[src/rtl/multicycle_control.sv]
// Multicycle MIPS control FSM: sequences shared memory, IR, A/B, ALUOut and MDR
// over 3-5 cycles per instruction, stalling on a memory-ready handshake.
module multicycle_control #(
  parameter bit USE_MEM_READY = 1'b1
) (
  input  logic       clk,
  input  logic       rst,
  input  logic [5:0] opcode,
  input  logic       mem_ready,
  output logic       IorD,
  output logic       MemRead,
  output logic       MemWrite,
  output logic       IRWrite,
  output logic       RegDst,
  output logic       MemtoReg,
  output logic       RegWrite,
  output logic       ALUSrcA,
  output logic [1:0] ALUSrcB,
  output logic [1:0] ALUOp,
  output logic [1:0] PCSource,
  output logic       PCWrite,
  output logic       Branch,
  output logic       BranchNe,
  output logic       illegal_op,
  output logic       instr_done,
  output logic [3:0] state
);

  localparam int unsigned OPW = 6;
  localparam int unsigned SW  = 4;

  localparam logic [OPW-1:0] OP_RTYPE = 6'h00;
  localparam logic [OPW-1:0] OP_J     = 6'h02;
  localparam logic [OPW-1:0] OP_BEQ   = 6'h04;
  localparam logic [OPW-1:0] OP_BNE   = 6'h05;
  localparam logic [OPW-1:0] OP_ADDI  = 6'h08;
  localparam logic [OPW-1:0] OP_ANDI  = 6'h0c;
  localparam logic [OPW-1:0] OP_LW    = 6'h23;
  localparam logic [OPW-1:0] OP_SW    = 6'h2b;

  typedef enum logic [SW-1:0] {
    S_FETCH  = 4'd0,
    S_DECODE = 4'd1,
    S_MEMADR = 4'd2,
    S_MEMRD  = 4'd3,
    S_MEMWB  = 4'd4,
    S_MEMWR  = 4'd5,
    S_EXEC   = 4'd6,
    S_RWB    = 4'd7,
    S_BRANCH = 4'd8,
    S_JUMP   = 4'd9,
    S_ADDIEX = 4'd10,
    S_ANDIEX = 4'd11,
    S_IWB    = 4'd12
  } state_t;

  state_t state_r;
  state_t state_nxt;
  logic   ready;

  // With the handshake disabled every memory access completes in one cycle.
  assign ready = USE_MEM_READY ? mem_ready : 1'b1;

  // Debug view of the state; reads 0 while reset is held.
  assign state = rst ? '0 : SW'(state_r);

  // State register.
  always_ff @(posedge clk or posedge rst) begin
    if (rst) state_r <= S_FETCH;
    else     state_r <= state_nxt;
  end

  // Next-state and datapath controls; everything is forced low during reset.
  always_comb begin
    state_nxt  = state_r;
    IorD       = 1'b0;
    MemRead    = 1'b0;
    MemWrite   = 1'b0;
    IRWrite    = 1'b0;
    RegDst     = 1'b0;
    MemtoReg   = 1'b0;
    RegWrite   = 1'b0;
    ALUSrcA    = 1'b0;
    ALUSrcB    = 2'b00;
    ALUOp      = 2'b00;
    PCSource   = 2'b00;
    PCWrite    = 1'b0;
    Branch     = 1'b0;
    BranchNe   = 1'b0;
    illegal_op = 1'b0;
    instr_done = 1'b0;

    case (state_r)
      S_FETCH: begin
        MemRead = 1'b1;
        ALUSrcB = 2'b01;
        IRWrite = ready;
        PCWrite = ready;
        if (ready) state_nxt = S_DECODE;
      end
      S_DECODE: begin
        ALUSrcB = 2'b11;
        case (opcode)
          OP_RTYPE:     state_nxt = S_EXEC;
          OP_LW, OP_SW: state_nxt = S_MEMADR;
          OP_BEQ, OP_BNE: state_nxt = S_BRANCH;
          OP_J:         state_nxt = S_JUMP;
          OP_ADDI:      state_nxt = S_ADDIEX;
          OP_ANDI:      state_nxt = S_ANDIEX;
          default: begin
            state_nxt  = S_FETCH;
            illegal_op = 1'b1;
            instr_done = 1'b1;
          end
        endcase
      end
      S_MEMADR: begin
        ALUSrcA   = 1'b1;
        ALUSrcB   = 2'b10;
        state_nxt = (opcode == OP_LW) ? S_MEMRD : S_MEMWR;
      end
      S_MEMRD: begin
        MemRead = 1'b1;
        IorD    = 1'b1;
        if (ready) state_nxt = S_MEMWB;
      end
      S_MEMWB: begin
        MemtoReg   = 1'b1;
        RegWrite   = 1'b1;
        instr_done = 1'b1;
        state_nxt  = S_FETCH;
      end
      S_MEMWR: begin
        MemWrite   = 1'b1;
        IorD       = 1'b1;
        instr_done = ready;
        if (ready) state_nxt = S_FETCH;
      end
      S_EXEC: begin
        ALUSrcA   = 1'b1;
        ALUOp     = 2'b10;
        state_nxt = S_RWB;
      end
      S_RWB: begin
        RegDst     = 1'b1;
        RegWrite   = 1'b1;
        instr_done = 1'b1;
        state_nxt  = S_FETCH;
      end
      S_BRANCH: begin
        ALUSrcA    = 1'b1;
        ALUOp      = 2'b01;
        PCSource   = 2'b01;
        Branch     = (opcode == OP_BEQ);
        BranchNe   = (opcode == OP_BNE);
        instr_done = 1'b1;
        state_nxt  = S_FETCH;
      end
      S_JUMP: begin
        PCSource   = 2'b10;
        PCWrite    = 1'b1;
        instr_done = 1'b1;
        state_nxt  = S_FETCH;
      end
      S_ADDIEX: begin
        ALUSrcA   = 1'b1;
        ALUSrcB   = 2'b10;
        ALUOp     = 2'b00;
        state_nxt = S_IWB;
      end
      S_ANDIEX: begin
        ALUSrcA   = 1'b1;
        ALUSrcB   = 2'b10;
        ALUOp     = 2'b11;
        state_nxt = S_IWB;
      end
      S_IWB: begin
        RegWrite   = 1'b1;
        instr_done = 1'b1;
        state_nxt  = S_FETCH;
      end
      default: state_nxt = S_FETCH;
    endcase

    if (rst) begin
      IorD       = 1'b0;
      MemRead    = 1'b0;
      MemWrite   = 1'b0;
      IRWrite    = 1'b0;
      RegDst     = 1'b0;
      MemtoReg   = 1'b0;
      RegWrite   = 1'b0;
      ALUSrcA    = 1'b0;
      ALUSrcB    = 2'b00;
      ALUOp      = 2'b00;
      PCSource   = 2'b00;
      PCWrite    = 1'b0;
      Branch     = 1'b0;
      BranchNe   = 1'b0;
      illegal_op = 1'b0;
      instr_done = 1'b0;
    end
  end

endmodule

[config.mk]
export PLATFORM = ihp-sg13g2
export DESIGN_NAME = multicycle_control
export DESIGN_NICKNAME = d
export VERILOG_FILES = /design/src/rtl/multicycle_control.sv
export SDC_FILE = /design/constraint.sdc
export NUM_CORES = 1
export LEC_CHECK = 0
export BUFFER_PORTS_ARGS = -buffer_cell sg13g2_buf_2
export CORE_AREA = 18 18 81 84
export DETAILED_ROUTE_END_ITERATION = 16
export DIE_AREA = 0 0 99 102
export GPL_ROUTABILITY_DRIVEN = 1
export SYNTH_ARGS = -nofsm -noshare
export SYNTH_HDL_FRONTEND = slang
export SYNTH_SLANG_ARGS = --single-unit
[constraint.sdc]
create_clock -name clk -period 0.8 [get_ports clk]
set_input_delay 0.04 -clock clk [delete_from_list [all_inputs] [get_ports clk]]
set_output_delay 0.04 -clock clk [all_outputs]
set_load 0.005 [all_outputs]
==> results.cfg, run 1 <==
[synthesis]
synth_top_area_share = 0.167
syn_nets = 116
yosysWarnings = 1
ys_top_cells_by_count = 15 x nor2_1, 11 x nor3_1, 10 x a21oi_1
synth_cell_types = 25
avgSynthCellArea_sq_um = 10.9
ys_ff_latch = 4
synth_area_leaders = dfrbpq_1 17%, nor2_1 9.3%, nor3_1 8.5%
syn_area_sq_mm = 0.00117
postSynthCellCount = 107
synthFlopType = dfrbpq_1
ys_seq_area_frac = 0.167
synth.most_common_cell = nor2_1
yosysTopAreaCell = dfrbpq_1

[route]
firstDrtPassIters = 4
vias_per_cell = 5.70
drt-total-wl_mm = 3.97
antenna_left = 0
num_vias = 1009
drc_errors = 0
avgRoutedWirePerCell_microns = 22.4
drt-initial-drc-count = 84

[die]
core_area_sq_mm = 0.00401
start_util = 0.292
dieArea_sq_mm = 0.0101
die_h_microns = 102
rows = 17
die_x_microns = 99
num_io_pins = 32
tapCellCount = 0

[cells_and_area]
syn_to_final_growth_pct = 68.2
final_nets = 188
antenna_cells = 0
seq_area_sq_um = 203
regMostFlops = state_r
num-fill-cells = 264
drive_gt1_frac = 0.469
multi_input_comb_area_sq_um = 992
largest_reg_flops = 4
post-route-util = 0.491
reg_top3 = state_r (4)

[worst_setup_path]
timing.rr.end = state_r[2]$_DFFE_PP0P_
cp-endpoint = illegal_op
cp-end-kind = output port
crit_path_start_kind = flip-flop
cp.arrival_ns = 0.90
worstPathMaxFanout = 4
reg2reg_slack_ns = -0.04
path_class = reg2out
r2r_cells = 5
reg2reg_from = state_r[3]$_DFFE_PP0P_
required_ns = 0.76
critPathLaunch = state_r[2]$_DFFE_PP0P_

[clock_tree]
cts_tree = done
ctsHtreeMaxLevel = 1
clock_latency_ns = 0.14
clock_sinks = 4
path_clk_slew_ns = 0.04
clk_path_buf_depth = 2
numCtsBuffers = 3
root_buffer = buf_2

[global_route]
grt_pass1_vias = 976
gr-usage-all-layers = 0.0563
antenna_found_initial = 0
grt_max_degree = 9
overflow = 0
grt_pass1_wl_mm = 6.24

[flow_run]
cap_viol_max_count = 0

[sta]
fin_crit_ns = 0.939
tightest_slew_ns = 0.168
tns_ns = -1.61
fmax_mhz = 1070
finClkSkew_ns = 0.00790
drv_slew = 0
finalSetupViolations = 22
min_period_over_period = 1.17
drv_fanout = 0
hold_viol = 0
relSlewSlack = 0.933
setup_slack_ns = -0.139
rsz0062_at_grt = true

[power_and_ir_drop]
p_leak_nw = 138
peakVddDrop_v = 0.00618
powerDensity_mw_per_mm2 = 693

[outcome]
status = complete, but fails checks
failed_checks = negative setup slack

[place]
dpl_worst_slack_ns = -0.0451
dp_hpwl_mm = 2.98
gp_congestion = 0.544
io_buffer_count = 31

[hold_path]
hold_class = in2reg
[worst min-delay path by stage]
stage	start	to	slack [ns]	cells past startpoint
6_report	opcode[4]	state_r[1]$_DFFE_PP0P_	0.16	4
5_1_grt	opcode[4]	state_r[1]$_DFFE_PP0P_	0.21	4
4_1_cts	opcode[4]	state_r[1]$_DFFE_PP0P_	0.17	4
3_5_place_dp	opcode[4]	state_r[1]$_DFFE_PP0P_	0.32	4
3_3_place_gp	opcode[4]	state_r[1]$_DFFE_PP0P_	0.30	4
2_1_floorplan	rst	PCSource[0]	0.11	1
[report_power, final]
group          internal [mW]  switching (mW)
sequential             0.331          0.0357
clock                 0.0732          0.0563
combinational          0.423           0.444
[cell usage in the layout, fill, tap and decap left out]
cell      instances
a22oi_1           4
inv_4             1
or3_1             1
a21o_1            1
xor2_1            1
or2_1             6
inv_2             1
o21ai_1           9
buf_8             6
nor2b_2           2
a21oi_2           4
inv_1             4
nor2_2            6
xnor2_1           2
nor3_2            8
nor4_2            3
and4_1            2
a21oi_1           6
buf_1            25
nor3_1            4
nand2_1           7
nand3_1           3
dfrbpq_2          4
nor4_1            1
buf_4             2
nand2b_1          4
or2_2             1
buf_2            42
nor2b_1           5
nor2_1            9
nand2_2           3
[critical path, cell delays in order, from the launching register on]
cell      delay (ns)
dfrbpq_2        0.21
or3_1           0.19
nor4_2          0.18
buf_1           0.10
buf_2           0.08
[per-layer routing]
metal,track usage,routed length [microns]
Metal5,0,0
Metal4,0,210
Metal3,0.0829,1750
Metal2,0.149,2010
[stage by stage]
stage	area, sq um	hold WS (ns)	cells	total power [mW]
after CTS	1860	0.165	174	1.28
after global routing	1970	0.208	177	1.46
after detailed placement	1620	0.316	161	1.04
after global placement	1620	0.297	161	1.02
after floorplan	1170	0.109	107	0.735
final	1970	0.157	177	1.36
[final cells by class]
type | instances | share of cell area
multi-input cells | 92 | 0.504
repair buffers | 72 | 0.359
flip-flops and latches | 4 | 0.103
inverters | 6 | 0.0203
clock buffers | 3 | 0.0138
[cells by family after synthesis]
family          synth area share
simple gates               0.504
xor+xnor                  0.0372
buf+inv                   0.0961
flops                      0.167
compound gates             0.195
[what timing repair did]
item                       in CTS  in global routing
resized for setup              26                 16
setup buffers                  13                  5
setup endpoints to repair      23                 23
hold buffers                    0                  0
pin swaps                      19                 12
Note: power is estimated with default switching activity, not from simulation.
==> inputs of run 2 (changes only) <==
CORE_AREA = 22 22 85 88   (was 18 18 81 84)
DIE_AREA = 0 0 107 110   (was 0 0 99 102)
==> results.cfg, run 2 (synthesis results as in run 1) <==
[sta]
fin_crit_ns = 0.939
rsz0062_at_grt = true
fmax_mhz = 1070
setup_slack_ns = -0.139
drv_fanout = 0
relSlewSlack = 0.938
hold-worst-slack_ns = 0.145
finClkSkew_ns = 0.00180
min_period_over_period = 1.17
tightest_slew_ns = 0.155
finalSetupViolations = 22
hold_viol = 0
drv_slew = 0

[route]
wl_metal2_mm = 2.17
firstDrtPassIters = 4
drt-initial-drc-count = 83
drt-total-wl_mm = 3.88
drc_errors = 0
antenna_left = 0
route.metal4.wl_microns = 39
metal3_length_mm = 1.67
num_vias = 985
avgRoutedWirePerCell_microns = 21.7
vias_per_cell = 5.50

[die]
start_util = 0.290
die_x_microns = 107
dieArea_sq_mm = 0.0118
num_io_pins = 32
tapCellCount = 0
die_h_microns = 110
rows = 17
core_area_sq_mm = 0.00404

[clock_tree]
numCtsBuffers = 3
path_clk_slew_ns = 0.03
ctsHtreeMaxLevel = 1
cts_tree = done
root_buffer = buf_2
clock_sinks = 4
clk_path_buf_depth = 2
clock_latency_ns = 0.14

[cells_and_area]
reg_top3 = state_r (4)
largest_reg_flops = 4
stdcell_count = 179
num-fill-cells = 261
final_nets = 190
syn_to_final_growth_pct = 60.3
drive_gt1_frac = 0.397
layout_common_cells = 43 x buf_2, 30 x buf_1, 13 x nor2_1
antenna_cells = 0
layout_commonest_cell = buf_2
regMostFlops = state_r

[power_and_ir_drop]
p_sw_frac = 0.384
peakVddDrop_v = 0.00493
clockPowerShare = 0.095
p_leak_nw = 144
powerDensity_mw_per_mm2 = 706
seqPwrFrac = 0.276
p_sw_uw = 508
intPower_uw = 816
power.total_mw = 1.32
combPwrFrac = 0.629

[hold_path]
hold_class = in2reg
min-delay-start = opcode[4]

[place]
io_buffer_count = 31
dp_hpwl_mm = 3.11
dp_cells = 166
gp_congestion = 0.530
dpl_worst_slack_ns = -0.0144

[global_route]
antenna_found_initial = 0
overflow = 0
grt_pass1_wl_mm = 5.97
grt_max_degree = 9
grt_pass1_vias = 985
gr-usage-all-layers = 0.0452

[worst_setup_path]
crit_family = flip-flops
cp.arrival_ns = 0.90
path_class = reg2out
cp.buffers_inverters = 2
crit_path_start_kind = flip-flop
required_ns = 0.76
crit_chain = buf_2 -> nand2b_1 -> a21oi_1 -> a21oi_1 -> nor2_1 -> buf_2
worstPathMaxFanout = 8
reg2reg_from = state_r[3]$_DFFE_PP0P_
max_stage_delay_ns = 0.20
cp_slowest_cell = dfrbpq_2
critPathLaunch = state_r[3]$_DFFE_PP0P_
cp-end-kind = output port

[outcome]
status = complete, but fails checks
failed_checks = negative setup slack

[flow_run]
cap_viol_max_count = 0
==> run 2: cell types whose count changed in the layout (fill, tap and decap cells not counted), sizes merged <==
cell | previous run | this run
buf | 75 | 77
==> run 2: final timing paths <==
check / endpoint / slack, ns / cells after the start
worst max-delay path: ALUSrcA / -0.14 / 6
min in group asynchronous: state_r[0]$_DFFE_PP0P_ / 0.41 / 4
worst max register to register: state_r[1]$_DFFE_PP0P_ / -0.03 / 5
max in group asynchronous: state_r[2]$_DFFE_PP0P_ / 0.37 / 4
worst min-delay path: state_r[1]$_DFFE_PP0P_ / 0.14 / 4
worst min register to register: state_r[3]$_DFFE_PP0P_ / 0.40 / 2
==> run 2: metal layers <==
layer,track usage,share of wire
Metal5,0,0
Metal3,0.0631,0.43
Metal4,0,0.010
Metal2,0.125,0.56
==> run 2: power groups by stage <==
stage / clock, mW / combinational, mW / sequential (mW)
after floorplan: 0 / 0.385 / 0.350
after global placement: 0 / 0.656 / 0.357
after detailed placement: 0 / 0.669 / 0.357
after CTS: 0.129 / 0.735 / 0.363
after global routing: 0.138 / 0.912 / 0.370
final: 0.126 / 0.833 / 0.366
==> run 2: worst min-delay path, cell delays in order <==
cell	delay, ns
buf_2	0.08
nor4_2	0.05
o21ai_1	0.04
o21ai_1	0.04
==> run 2: layout make-up <==
cell class,instances,area (sq um),share of cell area
flip-flops and latches,4,203,0.108
repair buffers,74,657,0.350
clock buffers,3,27.2,0.0145
inverters,6,39.9,0.0213
multi-input cells,92,949,0.506
==> run 2: repair_timing <==
item,in CTS,in global routing
endpoints found under the setup margin,21,23
setup buffers,7,5
hold endpoints to repair,0,0
resized for setup,14,13
hold buffers,0,0
pin swaps,12,7
==> run 2: metrics by stage <==
step | instance area, sq um | setup TNS (ns) | util
after floorplan | 1170 | 0 | -
after global placement | 1630 | -0.0158 | 0.403
after detailed placement | 1630 | -0.0404 | 0.403
after CTS | 1760 | -1.07 | 0.436
after global routing | 1880 | -2.65 | 0.464
final | 1880 | -1.31 | 0.464
==> inputs of run 3 (changes only) <==
CORE_AREA = 20 20 83 86   (was 22 22 85 88)
DIE_AREA = 0 0 103 106   (was 0 0 107 110)
SETUP_SLACK_MARGIN = 0.05   (was default)
==> results.cfg, run 3 (synthesis results as in run 1) <==
[cells_and_area]
syn_to_final_growth_pct = 67.4
drive_gt1_frac = 0.461
layout_commonest_cell = buf_2
final_nets = 190
layout_common_cells = 45 x buf_2, 27 x buf_1, 10 x nor2_1
stdcell_count = 180
regMostFlops = state_r
largest_reg_flops = 4
antenna_cells = 0
reg_top3 = state_r (4)

[route]
vias_per_cell = 5.50
route.metal4.wl_microns = 142
avgRoutedWirePerCell_microns = 23.0
metal3_length_mm = 1.81
num_vias = 990
drt-initial-drc-count = 84
antenna_left = 0
drc_errors = 0
firstDrtPassIters = 4
wl_metal2_mm = 2.19
drt-total-wl_mm = 4.14

[worst_setup_path]
worstPathMaxFanout = 5
required_ns = 0.76
crit_path_start_kind = flip-flop
path_class = reg2out
cp-end-kind = output port
cp.arrival_ns = 0.92

[die]
die_x_microns = 103
die_h_microns = 106
core_area_sq_mm = 0.00377
start_util = 0.310
dieArea_sq_mm = 0.0109
tapCellCount = 0
rows = 16
num_io_pins = 32

[sta]
min_period_over_period = 1.20
drv_fanout = 0
fin_crit_ns = 0.957
drv_slew = 0
hold-worst-slack_ns = 0.172
finalSetupViolations = 23
setup_slack_ns = -0.157
hold_viol = 0
rsz0062_at_grt = true
tightest_slew_ns = 0.167
fmax_mhz = 1050
finClkSkew_ns = 0.00904
relSlewSlack = 0.934

[clock_tree]
clock_latency_ns = 0.15
path_clk_slew_ns = 0.04
ctsHtreeMaxLevel = 1
clk_path_buf_depth = 2
clock_sinks = 4
root_buffer = buf_2
postCtsHoldBufs = 0
cts_tree = done
numCtsBuffers = 3

[place]
dp_hpwl_mm = 3.22
dpl_worst_slack_ns = -0.0499
gp_congestion = 0.580
dp_cells = 167
io_buffer_count = 31

[power_and_ir_drop]
p_sw_frac = 0.401
p_leak_nw = 126
powerDensity_mw_per_mm2 = 724
intPower_uw = 851
combPwrFrac = 0.629
seqPwrFrac = 0.261
p_sw_uw = 569
peakVddDrop_v = 0.00492
clockPowerShare = 0.109

[outcome]
status = complete, but fails checks
failed_checks = negative setup slack

[global_route]
overflow = 0
gr-usage-all-layers = 0.0531
grt_pass1_wl_mm = 6.39
grt_max_degree = 8
grt_pass1_vias = 1009
antenna_found_initial = 0

[hold_path]
hold_class = in2reg

[flow_run]
cap_viol_max_count = 0
## run 3: changes by cell type in the layout (fill, tap and decap cells not counted), moves of 2 or more
cell,previous run,this run
nor2_2,2,5
buf_8,2,4
nor2_1,13,10
nor2b_2,0,2
nor3_1,6,4
nor2b_1,7,5
buf_2,43,45
nor3_2,6,8
buf_1,30,27
## run 3: layout make-up
cell class              instances  area, sq um
inverters                       6         39.9
clock buffers                   4         34.5
fillers                       236         1810
multi-input cells              92          989
flip-flops and latches          4          203
repair buffers                 74          693
## run 3: critical path, stage by stage (launching register included)
cell and delay (ns):
dfrbpq_2 0.21, nand2b_2 0.13, o21ai_1 0.11, a22oi_1 0.10
nor2_2 0.07, or2_1 0.08, buf_2 0.07
## run 3: repair_timing
action | in CTS | in global routing
setup endpoints to repair | 24 | 27
pin swaps | 19 | 11
resized for setup | 31 | 14
setup buffers | 11 | 2
## run 3: final timing paths
| kind | from | to | slack (ns) | cells past startpoint |
|---|---|---|---|---|
| max | state_r[3]$_DFFE_PP0P_ | instr_done | -0.16 | 6 |
| min | opcode[4] | state_r[1]$_DFFE_PP0P_ | 0.17 | 4 |
| max reg2reg | state_r[0]$_DFFE_PP0P_ | state_r[1]$_DFFE_PP0P_ | -0.13 | 7 |
| min reg2reg | state_r[2]$_DFFE_PP0P_ | state_r[3]$_DFFE_PP0P_ | 0.44 | 2 |
| max in group asynchronous | rst | state_r[1]$_DFFE_PP0P_ | 0.30 | 4 |
| min in group asynchronous | rst | state_r[2]$_DFFE_PP0P_ | 0.47 | 4 |
## run 3: per-layer routing
metal | vias to the layer above | GRT usage | share of wire
Metal5 | - | 0 | 0
Metal2 | 446 | 0.141 | 0.53
Metal3 | 24 | 0.0790 | 0.44
Metal1 | 520 | - | -
Metal4 | 0 | 0.00184 | 0.034
## run 3: power by group through the flow
stage | Clock (mW) | Combinational (mW) | Sequential [mW]
floorplan | 0 | 0.386 | 0.351
CTS | 0.157 | 0.801 | 0.368
finish | 0.155 | 0.893 | 0.371
global route | 0.167 | 0.967 | 0.375
global placement | 0 | 0.657 | 0.362
detailed placement | 0 | 0.677 | 0.363
## run 3: through the flow
step / power, mW / util / setup TNS, ns / area (sq um)
4_1_cts: 1.33 / 0.498 / -1.57 / 1880
2_1_floorplan: 0.737 / - / 0 / 1180
3_3_place_gp: 1.02 / 0.434 / -0.0602 / 1640
3_5_place_dp: 1.04 / 0.434 / -0.204 / 1640
6_report: 1.42 / 0.519 / -2.01 / 1960
5_1_grt: 1.51 / 0.519 / -3.31 / 1960
